### src/rtl/ccm_buf_ctrl.sv
// rtl/ccm_buf_ctrl.sv - streaming FIFO controller over the CCM 257x8 register array
// Slot CAP is the park slot that absorbs the array's unconditional write when no word is accepted.
module ccm_buf_ctrl #(
  parameter int DW    = 8,
  parameter int PTR_W = 9,
  parameter int CAP   = 256
) (
  input  logic             clk,
  input  logic             rst_n,
  input  logic             in_valid,
  output logic             in_ready,
  input  logic [DW-1:0]    in_data,
  output logic [PTR_W-1:0] arr_wr_ptr,
  output logic [DW-1:0]    arr_data_in,
  output logic [PTR_W-1:0] arr_rd_ptr,
  input  logic [DW-1:0]    arr_data_out,
  output logic             out_valid,
  input  logic             out_ready,
  output logic [DW-1:0]    out_data,
  output logic [8:0]       occupancy,
  output logic             full,
  output logic             empty
);

  localparam int HW = PTR_W - 1;

  logic [HW-1:0]    r_wr_head;
  logic [HW-1:0]    r_rd_head;
  logic [PTR_W-1:0] r_mem_cnt;
  logic             r_inflight;
  logic [DW-1:0]    r_skid0;
  logic [DW-1:0]    r_skid1;
  logic [1:0]       r_skid_cnt;

  logic       w_wr_fire;
  logic       w_pop;
  logic       w_rd_fire;
  logic [2:0] w_credit_used;
  logic [2:0] w_credit_lim;

  assign in_ready   = !rst_n && (r_mem_cnt != PTR_W'(CAP));
  assign w_wr_fire  = in_valid && in_ready;
  assign w_pop      = out_valid && out_ready;

  // A read may issue only if its result will find room in the skid buffer after this cycle's pop.
  assign w_credit_used = 3'(r_inflight) + 3'(r_skid_cnt);
  assign w_credit_lim  = 3'd2 + 3'(w_pop);
  assign w_rd_fire     = (r_mem_cnt != '0) && (w_credit_used < w_credit_lim);

  assign arr_wr_ptr  = w_wr_fire ? {1'b0, r_wr_head} : PTR_W'(CAP);
  assign arr_data_in = in_data;
  assign arr_rd_ptr  = {1'b0, r_rd_head};

  assign out_valid = (r_skid_cnt != 2'd0);
  assign out_data  = r_skid0;
  assign occupancy = 9'(r_mem_cnt) + 9'(r_inflight) + 9'(r_skid_cnt);
  assign full      = (r_mem_cnt == PTR_W'(CAP));
  assign empty     = (occupancy == 9'd0);

  always_ff @(posedge clk) begin
    if (rst_n) begin
      r_wr_head  <= '0;
      r_rd_head  <= '0;
      r_mem_cnt  <= '0;
      r_inflight <= 1'b0;
      r_skid0    <= '0;
      r_skid1    <= '0;
      r_skid_cnt <= 2'd0;
    end else begin
      if (w_wr_fire) r_wr_head <= r_wr_head + 1'b1;
      if (w_rd_fire) r_rd_head <= r_rd_head + 1'b1;
      r_mem_cnt  <= r_mem_cnt + PTR_W'(w_wr_fire) - PTR_W'(w_rd_fire);
      r_inflight <= w_rd_fire;
      r_skid_cnt <= r_skid_cnt + 2'(r_inflight) - 2'(w_pop);
      // The captured word lands at position skid_cnt - pop.
      case ({r_inflight, w_pop})
        2'b01: r_skid0 <= r_skid1;
        2'b10: begin
          if (r_skid_cnt == 2'd0) r_skid0 <= arr_data_out;
          else                    r_skid1 <= arr_data_out;
        end
        2'b11: begin
          if (r_skid_cnt == 2'd1) begin
            r_skid0 <= arr_data_out;
          end else begin
            r_skid0 <= r_skid1;
            r_skid1 <= arr_data_out;
          end
        end
        default: ;
      endcase
    end
  end

endmodule

### config.mk
export PLATFORM = ihp-sg13g2
export DESIGN_NAME = ccm_buf_ctrl
export DESIGN_NICKNAME = d
export VERILOG_FILES = /design/src/rtl/ccm_buf_ctrl.sv
export SDC_FILE = /design/constraint.sdc
export NUM_CORES = 1
export LEC_CHECK = 0
export BUFFER_PORTS_ARGS = -buffer_cell sg13g2_buf_4
export CORE_MARGIN = 20
export CORE_UTILIZATION = 55
export CTS_CLUSTER_SIZE = 5
export DETAILED_ROUTE_END_ITERATION = 8
export GPL_TIMING_DRIVEN = 0
export PLACE_DENSITY = 0.93
export SLEW_MARGIN = 20
export SYNTH_ARGS = -nofsm -noshare
export SYNTH_HDL_FRONTEND = slang
export SYNTH_SLANG_ARGS = --single-unit
### constraint.sdc
create_clock -name clk -period 1.7 [get_ports clk]
set_input_delay 0.085 -clock clk [delete_from_list [all_inputs] [get_ports clk]]
set_output_delay 0.085 -clock clk [all_outputs]
set_load 0.005 [all_outputs]
==> flow_results.xml, run 1 <==
<?xml version="1.0" encoding="UTF-8"?>
<metrics>
  <group name="setup_path">
    <metric name="ff2ff_setup_slack" unit="ns">0.19</metric>
    <metric name="critical_path.slowest_cell" unit="">dfrbpq_1</metric>
    <metric name="reg2reg_depth" unit="">8</metric>
    <metric name="critPathCaptureType" unit="">output port</metric>
    <metric name="critical_path.startpoint_type" unit="">register</metric>
    <metric name="crit-reg2reg-launch" unit="">r_skid_cnt[1]</metric>
    <metric name="crit-reg2reg-capture" unit="">r_rd_head[7]</metric>
    <metric name="cp_top_family" unit="">buffers and inverters</metric>
    <metric name="criticalPathCategory" unit="">register to output port</metric>
    <metric name="cpMostUsedCell" unit="">buf_2</metric>
    <metric name="buffer_and_inverter_count_on_the_worst_path" unit="">6</metric>
    <metric name="timing.critical_path.from" unit="">r_mem_cnt[5]</metric>
    <metric name="worst-endpoint-required" unit="ns">1.62</metric>
    <metric name="critical_path.max_stage_delay" unit="ns">0.17</metric>
    <metric name="cp_cell_sequence" unit="">buf_2 -&gt; buf_1 -&gt; nor4_2 -&gt; nand3_1 -&gt; buf_2 -&gt; and2_1 -&gt; buf_4 -&gt; buf_2 -&gt; and2_1 -&gt; buf_4</metric>
    <metric name="critical_path_arrival" unit="ns">1.48</metric>
    <metric name="critPathMaxFanout" unit="">8</metric>
  </group>
  <group name="clock_tree">
    <metric name="cts-htree-levels" unit="">3</metric>
    <metric name="clk_root_buffer_cell" unit="">buf_4</metric>
    <metric name="clk-insertion-delay-late" unit="ns">0.23</metric>
    <metric name="tritoncts_num_sinks" unit="">44</metric>
    <metric name="tritoncts" unit="">built</metric>
    <metric name="cts_made_buffers" unit="">9</metric>
    <metric name="cts_hold_buffers" unit="">0</metric>
    <metric name="clk_path_buf_depth" unit="">2</metric>
    <metric name="clk_transition_reported_paths" unit="ns">0.05</metric>
  </group>
  <group name="synth">
    <metric name="synthFlopType" unit="">dfrbpq_1</metric>
    <metric name="synth_area_leaders" unit="">dfrbpq_1, nor2_1, mux2_1</metric>
    <metric name="netlist_instances" unit="">325</metric>
    <metric name="ys_warn_count" unit="">1</metric>
    <metric name="synthMuxAreaShare" unit="%">6.31</metric>
    <metric name="synth_comb_area_leader" unit="">simple AND/OR/NAND/NOR gates</metric>
    <metric name="synth_seq_cells" unit="">44</metric>
    <metric name="synth_largest_area_cell" unit="">dfrbpq_1</metric>
    <metric name="synthesis.area_per_instance" unit="µm²">15.0</metric>
    <metric name="netlist_top_cells_count" unit="">nor2_1, dfrbpq_1, nand2_1, a21oi_1, buf_1</metric>
    <metric name="netlist_area" unit="µm²">4890</metric>
    <metric name="post_synthesis_share_of_cell_area_spent_on_xor_and_xnor_gates" unit="%">6.54</metric>
    <metric name="synth_simple_gate_area_share" unit="%">29.7</metric>
    <metric name="ys_seq_area_share" unit="%">44.1</metric>
    <metric name="synthDistinctLibCells" unit="">31</metric>
    <metric name="synth_top_area_share" unit="%">44.1</metric>
    <metric name="post-synth-top-count-cell" unit="">nor2_1</metric>
    <metric name="post_synthesis_compound_gate_area_fraction" unit="%">6.57</metric>
  </group>
  <group name="timing">
    <metric name="fanout_violations" unit="">0</metric>
    <metric name="layout_worst_path_cycle_share" unit="%">92.3</metric>
    <metric name="finalHoldViolCount" unit="">0</metric>
    <metric name="final_worst_clock_skew" unit="ns">0.00684</metric>
    <metric name="worst_path_setup_slack_after_routing" unit="ns">0.131</metric>
    <metric name="max_slew.worst_pin.slew" unit="ns">0.374</metric>
    <metric name="report.final.slew_viol_count" unit="">0</metric>
    <metric name="rsz0062_at_grt" unit="">false</metric>
    <metric name="finalSetupViolations" unit="">0</metric>
    <metric name="totalNegativeSetupSlack" unit="ns">0</metric>
    <metric name="maxClockFrequency" unit="MHz">638</metric>
    <metric name="post-route-min-period" unit="ns">1.57</metric>
    <metric name="maxSlewHeadroom" unit="%">85.1</metric>
    <metric name="fin_hold_ws" unit="ns">0.0307</metric>
  </group>
  <group name="floorplan">
    <metric name="die_width" unit="µm">134</metric>
    <metric name="die_area" unit="µm²">18000</metric>
    <metric name="floorplan.tapcells" unit="">0</metric>
    <metric name="io_pins" unit="">67</metric>
    <metric name="area_inside_the_core_boundary" unit="µm²">8530</metric>
    <metric name="start_util" unit="%">57.2</metric>
    <metric name="num_rows" unit="">24</metric>
    <metric name="dieHeight" unit="µm">134</metric>
  </group>
  <group name="final_layout">
    <metric name="nets" unit="">471</metric>
    <metric name="post_route_cells_drive_above_1_share" unit="%">18.3</metric>
    <metric name="synthToLayoutAreaGrowth" unit="%">29.1</metric>
    <metric name="filler_cell_count" unit="">372</metric>
    <metric name="final-instance-count-excl-fill" unit="">453</metric>
    <metric name="antenna_cells_inserted" unit="">0</metric>
  </group>
  <group name="power">
    <metric name="worst_ir_drop_vdd" unit="V">0.00401</metric>
    <metric name="internal-power" unit="µW">2520</metric>
    <metric name="power_per_cell_area" unit="nW/µm²">544</metric>
    <metric name="switching_share" unit="%">26.6</metric>
    <metric name="seqPwrFrac" unit="%">50.6</metric>
    <metric name="total_leakage_power" unit="µW">0.183</metric>
    <metric name="combPwrFrac" unit="%">36.5</metric>
    <metric name="clkPwrFrac" unit="%">12.9</metric>
    <metric name="net-switching-power" unit="µW">912</metric>
  </group>
  <group name="place">
    <metric name="routability_congestion" unit="">0.517</metric>
    <metric name="placed_cells_incl_taps" unit="">438</metric>
    <metric name="place.detailed.hpwl" unit="mm">7.68</metric>
    <metric name="pre_cts_slack" unit="ns">0.156</metric>
    <metric name="place.port_buffers" unit="">56</metric>
  </group>
  <group name="job">
    <metric name="max_cap_check_violation_count" unit="">0</metric>
  </group>
  <group name="routing">
    <metric name="dr_total_vias" unit="">2455</metric>
    <metric name="drt.antenna.violating_nets" unit="">0</metric>
    <metric name="routed_wirelength" unit="mm">9.81</metric>
    <metric name="dr.pass1.iters" unit="">4</metric>
    <metric name="avgRoutedWirePerCell" unit="µm">21.7</metric>
    <metric name="drc" unit="">0</metric>
    <metric name="routed_via_density" unit="">5.42</metric>
    <metric name="drc_violation_total_after_the_first_tritonroute_iteration" unit="">174</metric>
  </group>
  <group name="grt">
    <metric name="grt_max_degree" unit="">9</metric>
    <metric name="grt_antenna_before_repair" unit="">0</metric>
    <metric name="first_global_vias" unit="">2481</metric>
    <metric name="grt_remaining_overflow" unit="">0</metric>
    <metric name="grt_use_total" unit="%">7.71</metric>
    <metric name="global_route_wire_length_before_repair" unit="mm">15.5</metric>
  </group>
  <group name="status">
    <metric name="run_status" unit="">finished clean</metric>
  </group>
  <group name="hold_path">
    <metric name="min_delay_worst_endpoint" unit="">r_skid1[6]</metric>
    <metric name="worstHoldPathCells" unit="">3</metric>
    <metric name="hold_path_class" unit="">input port to register</metric>
    <metric name="holdCritStartpoint" unit="">arr_data_out[6]</metric>
  </group>
</metrics>
flip-flops by register name (all words and copies together), names as in the netlist:
register    count
r_rd_head       8
r_skid1         8
out_data        8
r_mem_cnt       9
r_skid_cnt      2
r_inflight      1
r_wr_head       8
through the flow:
step,power [µW],utilization (%),instance area (µm²)
final,3430,73.9,6310
after global routing,3590,73.9,6310
after CTS,3420,73.7,6290
after detailed placement,2970,71.6,6110
after global placement,2900,70.4,6010
after floorplan,2490,-,5200
worst max-delay path by stage:
stage / end / cells past startpoint
2_1_floorplan: r_rd_head[6] / 7
3_3_place_gp: empty / 8
3_5_place_dp: r_wr_head[0] / 10
4_1_cts: arr_wr_ptr[4] / 10
5_1_grt: empty / 8
6_report: arr_wr_ptr[4] / 10
cell families (layout without fill, tap and decap cells):
family                 after synthesis  after routing
multiplexers                        17             17
other                                2             45
flip-flops                          44             44
XOR/XNOR                            22             22
AO/OA/AOI/OAI                       34             34
buffers and inverters               41            126
AND/OR/NAND/NOR                    165            165
layer usage:
layer   GRT usage (%)  share of wire, %  wire length, µm  vias up
Metal1              -                 -                -     1322
Metal2           20.1                55             5400     1083
Metal3           11.8                42             4130       50
Metal4              0               2.9              282        0
Metal5              0                 0                0        -
repair_timing:
item                       CTS  global route
resized for setup            1             5
pin swaps                    2             1
cloned                       0             0
setup buffers                2             1
hold endpoints to repair     0             0
setup endpoints to repair    8            12
layout by cell type (no fill, tap or decap), types with 5 or more instances in the layout:
cell / count
a21oi_1: 21
and2_1: 11
buf_1: 30
buf_2: 11
buf_4: 68
dfrbpq_1: 44
inv_1: 16
mux2_1: 17
nand2_1: 31
nand2b_1: 5
nand3_1: 15
nand4_1: 5
nor2_1: 52
nor2b_1: 9
nor3_1: 15
o21ai_1: 8
tiehi: 44
xnor2_1: 15
xor2_1: 7
layout make-up:
class | count | area, µm² | share of cell area, %
buffer | 28 | 245 | 3.88
clock buffer | 9 | 131 | 2.07
clock inverter | 4 | 21.8 | 0.345
inverter | 12 | 65.3 | 1.04
multi-input combinational | 238 | 2410 | 38.2
sequential | 44 | 2160 | 34.2
tie | 45 | 327 | 5.18
timing repair buffer | 73 | 953 | 15.1
worst register-to-register path: cells and delay by family (launching register included):
family,cells,stage delay (ns)
buffers and inverters,3,0.33
flip-flops,1,0.18
AND/OR/NAND/NOR,2,0.56
AO/OA/AOI/OAI,3,0.31
power by group through the flow:
stage	logic (µW)	clock network, µW	registers, µW
after floorplan	757	0	1730
after global placement	1160	0	1740
after detailed placement	1220	0	1750
after CTS	1240	450	1730
after global routing	1360	486	1750
final	1250	443	1740
(Power assumes the default switching activity.)
==> inputs of run 2 (changes only) <==
--- a/config.mk
+++ b/config.mk
@@ -5,6 +5,8 @@
 export SDC_FILE = /design/constraint.sdc
 export NUM_CORES = 1
 export LEC_CHECK = 0
+export ABC_AREA = 1
+export ABC_CLOCK_PERIOD_IN_PS = 1700
 export BUFFER_PORTS_ARGS = -buffer_cell sg13g2_buf_4
 export CORE_MARGIN = 20
 export CORE_UTILIZATION = 55
==> flow_results.xml, run 2 <==
<?xml version="1.0" encoding="UTF-8"?>
<metrics>
  <group name="setup_path">
    <metric name="criticalPathCategory" unit="">register to output port</metric>
    <metric name="critical_path.startpoint_type" unit="">register</metric>
    <metric name="critical_path.slowest_cell" unit="">dfrbpq_2</metric>
    <metric name="critical_path.max_stage_delay" unit="ns">0.21</metric>
    <metric name="cp_cell_sequence" unit="">xor2_1 -&gt; nand2_1 -&gt; o21ai_1 -&gt; nand2_1 -&gt; o21ai_1 -&gt; nand2_2 -&gt; buf_8 -&gt; xnor2_1 -&gt; nor2_1 -&gt; nand3b_1 -&gt; nor4_2 -&gt; buf_4</metric>
    <metric name="worst-endpoint-required" unit="ns">1.62</metric>
    <metric name="critPathMaxFanout" unit="">3</metric>
    <metric name="critPathCaptureType" unit="">output port</metric>
    <metric name="critical_path_arrival" unit="ns">1.65</metric>
  </group>
  <group name="timing">
    <metric name="finalSetupViolations" unit="">2</metric>
    <metric name="layout_worst_path_cycle_share" unit="%">102</metric>
    <metric name="worst_path_setup_slack_after_routing" unit="ns">-0.0356</metric>
    <metric name="report.final.slew_viol_count" unit="">0</metric>
    <metric name="fanout_violations" unit="">0</metric>
    <metric name="totalNegativeSetupSlack" unit="ns">-0.0509</metric>
    <metric name="finalHoldViolCount" unit="">0</metric>
    <metric name="max_slew.worst_pin.slew" unit="ns">0.213</metric>
    <metric name="final_worst_clock_skew" unit="ns">0.00512</metric>
    <metric name="maxSlewHeadroom" unit="%">91.5</metric>
    <metric name="rsz0062_at_grt" unit="">true</metric>
    <metric name="maxClockFrequency" unit="MHz">576</metric>
    <metric name="post-route-min-period" unit="ns">1.74</metric>
  </group>
  <group name="place">
    <metric name="routability_congestion" unit="">0.538</metric>
    <metric name="place.port_buffers" unit="">57</metric>
    <metric name="place.detailed.hpwl" unit="mm">7.77</metric>
    <metric name="pre_cts_slack" unit="ns">-0.0222</metric>
  </group>
  <group name="floorplan">
    <metric name="die_area" unit="µm²">17200</metric>
    <metric name="area_inside_the_core_boundary" unit="µm²">7890</metric>
    <metric name="num_rows" unit="">23</metric>
    <metric name="dieHeight" unit="µm">131</metric>
    <metric name="start_util" unit="%">57.9</metric>
    <metric name="io_pins" unit="">67</metric>
    <metric name="floorplan.tapcells" unit="">0</metric>
    <metric name="die_width" unit="µm">131</metric>
  </group>
  <group name="final_layout">
    <metric name="layout.area.seq" unit="µm²">2170</metric>
    <metric name="largest_register_ff_count" unit="">9</metric>
    <metric name="filler_cell_count" unit="">342</metric>
    <metric name="antenna_cells_inserted" unit="">0</metric>
    <metric name="postLayoutCoreUtil" unit="%">80.9</metric>
    <metric name="regMostFlops" unit="">r_mem_cnt</metric>
    <metric name="synthToLayoutAreaGrowth" unit="%">39.7</metric>
    <metric name="post_route_cells_drive_above_1_share" unit="%">24.8</metric>
    <metric name="multi_input_area" unit="µm²">2100</metric>
    <metric name="nets" unit="">517</metric>
    <metric name="mostFrequentLayoutCell" unit="">buf_1</metric>
    <metric name="mostFrequentLayoutCells" unit="">buf_1, buf_4, tiehi</metric>
  </group>
  <group name="routing">
    <metric name="routed_via_density" unit="">5.21</metric>
    <metric name="routed_wirelength" unit="mm">10.3</metric>
    <metric name="drc" unit="">0</metric>
    <metric name="avgRoutedWirePerCell" unit="µm">20.7</metric>
    <metric name="dr_total_vias" unit="">2601</metric>
    <metric name="drc_violation_total_after_the_first_tritonroute_iteration" unit="">175</metric>
    <metric name="drt.antenna.violating_nets" unit="">0</metric>
    <metric name="dr.pass1.iters" unit="">4</metric>
  </group>
  <group name="status">
    <metric name="run_status" unit="">finished with violations</metric>
    <metric name="violated_checks" unit="">negative setup slack</metric>
  </group>
  <group name="clock_tree">
    <metric name="clk_transition_reported_paths" unit="ns">0.05</metric>
    <metric name="cts-htree-levels" unit="">3</metric>
    <metric name="clk_root_buffer_cell" unit="">buf_4</metric>
    <metric name="cts_hold_buffers" unit="">0</metric>
    <metric name="clk-insertion-delay-late" unit="ns">0.23</metric>
    <metric name="tritoncts_num_sinks" unit="">44</metric>
    <metric name="clk_path_buf_depth" unit="">2</metric>
    <metric name="cts_made_buffers" unit="">9</metric>
    <metric name="tritoncts" unit="">built</metric>
  </group>
  <group name="synth">
    <metric name="ys_warn_count" unit="">1</metric>
    <metric name="synthDistinctLibCells" unit="">25</metric>
    <metric name="netlist_instances" unit="">331</metric>
    <metric name="synth_largest_area_cell" unit="">dfrbpq_1</metric>
    <metric name="netlist_top_cells_count" unit="">nand2_1, dfrbpq_1, nor2_1, a21oi_1, inv_1</metric>
    <metric name="synth_area_leaders" unit="">dfrbpq_1, nand2_1, a21oi_1</metric>
    <metric name="synthesis.area_per_instance" unit="µm²">13.8</metric>
    <metric name="ys_seq_area_share" unit="%">47.2</metric>
    <metric name="netlist_area" unit="µm²">4570</metric>
    <metric name="synthFlopType" unit="">dfrbpq_1</metric>
    <metric name="synth_seq_cells" unit="">44</metric>
    <metric name="post-synth-top-count-cell" unit="">nand2_1</metric>
    <metric name="synth_top_area_share" unit="%">47.2</metric>
  </group>
  <group name="grt">
    <metric name="grt_use_total" unit="%">7.87</metric>
    <metric name="first_global_vias" unit="">2436</metric>
    <metric name="grt_max_degree" unit="">9</metric>
    <metric name="grt_remaining_overflow" unit="">0</metric>
    <metric name="global_route_wire_length_before_repair" unit="mm">15.4</metric>
    <metric name="grt_antenna_before_repair" unit="">0</metric>
  </group>
  <group name="hold_path">
    <metric name="hold_path_class" unit="">input port to register</metric>
  </group>
  <group name="power">
    <metric name="power_per_cell_area" unit="nW/µm²">593</metric>
    <metric name="worst_ir_drop_vdd" unit="V">0.00649</metric>
    <metric name="total_leakage_power" unit="µW">0.136</metric>
    <metric name="post-layout-total-power" unit="µW">3780</metric>
  </group>
  <group name="job">
    <metric name="max_cap_check_violation_count" unit="">0</metric>
  </group>
</metrics>
## run 2: cell types whose count changed in the layout (fill, tap and decap cells not counted), sizes merged, moves of 8 or more
| cell | before | now |
|---|---|---|
| buf | 110 | 138 |
| nor2 | 52 | 43 |
| xnor2 | 15 | 6 |
| inv | 16 | 48 |
| o21ai | 8 | 29 |
| nand2 | 31 | 55 |
| mux2 | 17 | 0 |
| a21oi | 21 | 36 |
| and2 | 11 | 3 |
## run 2: worst paths after layout
path                    from      endpoint  slack, ns  cells past startpoint
max            r_skid_cnt[0]         empty      -0.04                     12
min          arr_data_out[1]    r_skid1[1]       0.06                      3
max reg2reg    r_skid_cnt[0]  r_rd_head[7]      -0.02                     23
min reg2reg       r_skid1[5]    r_skid1[5]       0.30                      2
## run 2: layout make-up
type / instances / share of cell area [%]
clock buffers: 9 / 2.05
multi-input cells: 224 / 32.9
flip-flops and latches: 44 / 34.0
repair buffers: 112 / 19.5
plain buffers: 17 / 1.93
clock inverters: 4 / 0.341
inverters: 44 / 4.07
tie cells: 45 / 5.12
## run 2: stage by stage
step / std cells / area, µm² / hold slack [ns]
6_report: 499 / 6380 / 0.0591
3_5_place_dp: 440 / 5770 / 0.288
4_1_cts: 462 / 6010 / 0.0488
3_3_place_gp: 431 / 5700 / 0.279
2_1_floorplan: 374 / 4880 / 0.223
5_1_grt: 499 / 6380 / 0.0478
## run 2: logic make-up after synthesis
family	synth area share [%]
AO/OA/AOI/OAI	13.0
XOR/XNOR	4.45
buffers and inverters	8.31
flip-flops	47.2
other	0.318
AND/OR/NAND/NOR	26.7
## run 2: critical path: cells and delay by family, from the launching register on
family                 cells  cell delay (ns)
AND/OR/NAND/NOR            6             0.59
XOR/XNOR                   2             0.24
buffers and inverters      2             0.24
flip-flops                 1             0.21
AO/OA/AOI/OAI              2             0.16
## run 2: timing repair
| item | CTS | global route |
|---|---|---|
| setup endpoints to repair | 5 | 18 |
| pin swaps | 4 | 20 |
| gates resized for setup | 5 | 26 |
| cloned | 0 | 0 |
| setup buffers | 9 | 37 |
## run 2: power breakdown
part           internal (µW)  switching [µW]
sequential              1700             114
combinational            694             839
clock                    202             236
## run 2: metal layers
layer,vias up,GRT usage (%),wire (µm)
Metal4,0,0.354,463
Metal3,80,11.1,4030
Metal2,1154,21.5,5850
Metal5,-,0,0
Metal1,1367,-,-
==> inputs of run 3 (changes only) <==
--- a/config.mk
+++ b/config.mk
@@ -18,3 +18,4 @@
 export SYNTH_ARGS = -nofsm -noshare
 export SYNTH_HDL_FRONTEND = slang
 export SYNTH_SLANG_ARGS = --single-unit
+export TNS_END_PERCENT = 5
==> flow_results.xml, run 3 (synthesized netlist as in run 2, its figures left out) <==
<?xml version="1.0" encoding="UTF-8"?>
<metrics>
  <group name="status">
    <metric name="run_status" unit="">finished with violations</metric>
    <metric name="violated_checks" unit="">negative setup slack</metric>
  </group>
  <group name="final_layout">
    <metric name="final_area" unit="µm²">6090</metric>
    <metric name="post_route_cells_drive_above_1_share" unit="%">22.9</metric>
    <metric name="postLayoutCoreUtil" unit="%">77.2</metric>
    <metric name="largest_register_ff_count" unit="">9</metric>
    <metric name="antenna_cells_inserted" unit="">0</metric>
    <metric name="filler_cell_count" unit="">372</metric>
    <metric name="nets" unit="">485</metric>
    <metric name="synthToLayoutAreaGrowth" unit="%">33.5</metric>
    <metric name="mostFrequentLayoutCells" unit="">buf_4, tiehi, nand2_1</metric>
    <metric name="mostFrequentLayoutCell" unit="">buf_4</metric>
    <metric name="regMostFlops" unit="">r_mem_cnt</metric>
  </group>
  <group name="clock_tree">
    <metric name="tritoncts_num_sinks" unit="">44</metric>
    <metric name="cts-htree-levels" unit="">3</metric>
    <metric name="clk_path_buf_depth" unit="">2</metric>
    <metric name="cts_made_buffers" unit="">9</metric>
    <metric name="clk_root_buffer_cell" unit="">buf_4</metric>
    <metric name="clk_transition_reported_paths" unit="ns">0.05</metric>
    <metric name="clk-insertion-delay-late" unit="ns">0.23</metric>
    <metric name="tritoncts" unit="">built</metric>
    <metric name="cts_hold_buffers" unit="">0</metric>
  </group>
  <group name="floorplan">
    <metric name="io_pins" unit="">67</metric>
    <metric name="num_rows" unit="">23</metric>
    <metric name="area_inside_the_core_boundary" unit="µm²">7890</metric>
    <metric name="dieHeight" unit="µm">131</metric>
    <metric name="floorplan.tapcells" unit="">0</metric>
    <metric name="die_area" unit="µm²">17200</metric>
    <metric name="start_util" unit="%">57.9</metric>
    <metric name="die_width" unit="µm">131</metric>
  </group>
  <group name="place">
    <metric name="place.detailed.hpwl" unit="mm">7.77</metric>
    <metric name="routability_congestion" unit="">0.538</metric>
    <metric name="pre_cts_slack" unit="ns">-0.0222</metric>
    <metric name="placement.cell_area" unit="µm²">5770</metric>
    <metric name="place.port_buffers" unit="">57</metric>
  </group>
  <group name="setup_path">
    <metric name="ff2ff_setup_slack" unit="ns">0</metric>
    <metric name="critPathCaptureType" unit="">output port</metric>
    <metric name="critical_path_arrival" unit="ns">1.65</metric>
    <metric name="worst-endpoint-required" unit="ns">1.62</metric>
    <metric name="criticalPathCategory" unit="">register to output port</metric>
    <metric name="critPathMaxFanout" unit="">3</metric>
    <metric name="critical_path.startpoint_type" unit="">register</metric>
  </group>
  <group name="grt">
    <metric name="global_route_wire_length_before_repair" unit="mm">15.4</metric>
    <metric name="grt_antenna_before_repair" unit="">0</metric>
    <metric name="first_global_vias" unit="">2436</metric>
    <metric name="grt_max_degree" unit="">9</metric>
    <metric name="grt_use_total" unit="%">7.87</metric>
    <metric name="grt_remaining_overflow" unit="">0</metric>
  </group>
  <group name="timing">
    <metric name="maxSlewHeadroom" unit="%">91.2</metric>
    <metric name="report.final.slew_viol_count" unit="">0</metric>
    <metric name="finalSetupViolations" unit="">1</metric>
    <metric name="finalHoldViolCount" unit="">0</metric>
    <metric name="fanout_violations" unit="">0</metric>
    <metric name="totalNegativeSetupSlack" unit="ns">-0.0359</metric>
    <metric name="post-route-min-period" unit="ns">1.74</metric>
    <metric name="final_worst_clock_skew" unit="ns">0.00464</metric>
    <metric name="rsz0062_at_grt" unit="">true</metric>
    <metric name="worst_path_setup_slack_after_routing" unit="ns">-0.0359</metric>
    <metric name="max_slew.worst_pin.slew" unit="ns">0.220</metric>
    <metric name="layout_worst_path_cycle_share" unit="%">102</metric>
    <metric name="maxClockFrequency" unit="MHz">576</metric>
  </group>
  <group name="routing">
    <metric name="sum_of_routed_wire_segments_on_metal2" unit="mm">5.51</metric>
    <metric name="routed_wirelength" unit="mm">9.73</metric>
    <metric name="avgRoutedWirePerCell" unit="µm">20.8</metric>
    <metric name="wl_metal4" unit="µm">336</metric>
    <metric name="drc_violation_total_after_the_first_tritonroute_iteration" unit="">127</metric>
    <metric name="dr.pass1.iters" unit="">4</metric>
    <metric name="routed_via_density" unit="">5.25</metric>
    <metric name="drt.antenna.violating_nets" unit="">0</metric>
    <metric name="dr_total_vias" unit="">2450</metric>
    <metric name="metal3WireLength" unit="mm">3.88</metric>
    <metric name="drc" unit="">0</metric>
  </group>
  <group name="power">
    <metric name="total_leakage_power" unit="µW">0.149</metric>
    <metric name="worst_ir_drop_vdd" unit="V">0.0119</metric>
    <metric name="power_per_cell_area" unit="nW/µm²">595</metric>
    <metric name="post-layout-total-power" unit="µW">3620</metric>
  </group>
  <group name="hold_path">
    <metric name="hold_path_class" unit="">input port to register</metric>
  </group>
  <group name="job">
    <metric name="max_cap_check_violation_count" unit="">0</metric>
  </group>
</metrics>
==> run 3: per-stage QoR <==
step / cells / hold slack [ns]
final: 467 / 0.0633
after global routing: 467 / 0.0479
after CTS: 462 / 0.0488
after detailed placement: 440 / 0.288
after global placement: 431 / 0.279
after floorplan: 374 / 0.223
==> run 3: timing repair <==
action | 4_1_cts | 5_1_grt
gates resized for setup | 5 | 8
pin swaps | 4 | 7
setup endpoints to repair | 5 | 18
setup buffers | 9 | 5
==> run 3: path summary, 6_finish.rpt <==
kind | startpoint | cells after the start | end
max | r_skid_cnt[0] | 11 | empty
min | arr_data_out[1] | 3 | r_skid1[1]
max reg2reg | r_skid_cnt[1] | 14 | r_mem_cnt[6]
min reg2reg | r_skid1[5] | 2 | r_skid1[5]
==> run 3: worst max-delay path, stage by stage (launching register included) <==
cell	delay, ns
dfrbpq_2	0.21
xor2_1	0.13
nand2_1	0.07
o21ai_1	0.06
nand2_1	0.07
o21ai_1	0.09
nand2_2	0.13
nor3_2	0.14
buf_2	0.12
xnor2_1	0.10
nor4_2	0.17
buf_4	0.13
==> run 3: layout make-up <==
cell class / count / area, µm² / area share, %
clock inverters: 4 / 21.8 / 0.357
flip-flops and latches: 44 / 2160 / 35.5
plain buffers: 17 / 123 / 2.03
repair buffers: 80 / 1010 / 16.6
tie cells: 45 / 327 / 5.36
clock buffers: 9 / 131 / 2.14
multi-input cells: 224 / 2060 / 33.8
inverters: 44 / 256 / 4.20
==> run 3: layer usage <==
metal | part of all wire [%] | global-route usage, % | up-vias
Metal5 | 0.051 | 0 | -
Metal4 | 3.5 | 0.354 | 2
Metal3 | 40 | 11.1 | 65
Metal2 | 57 | 21.5 | 1079
Metal1 | - | - | 1304
==> run 3: power breakdown <==
part	switching, µW	internal [µW]
Sequential	128	1690
Clock	236	202
Combinational	758	611
Total	1120	2500
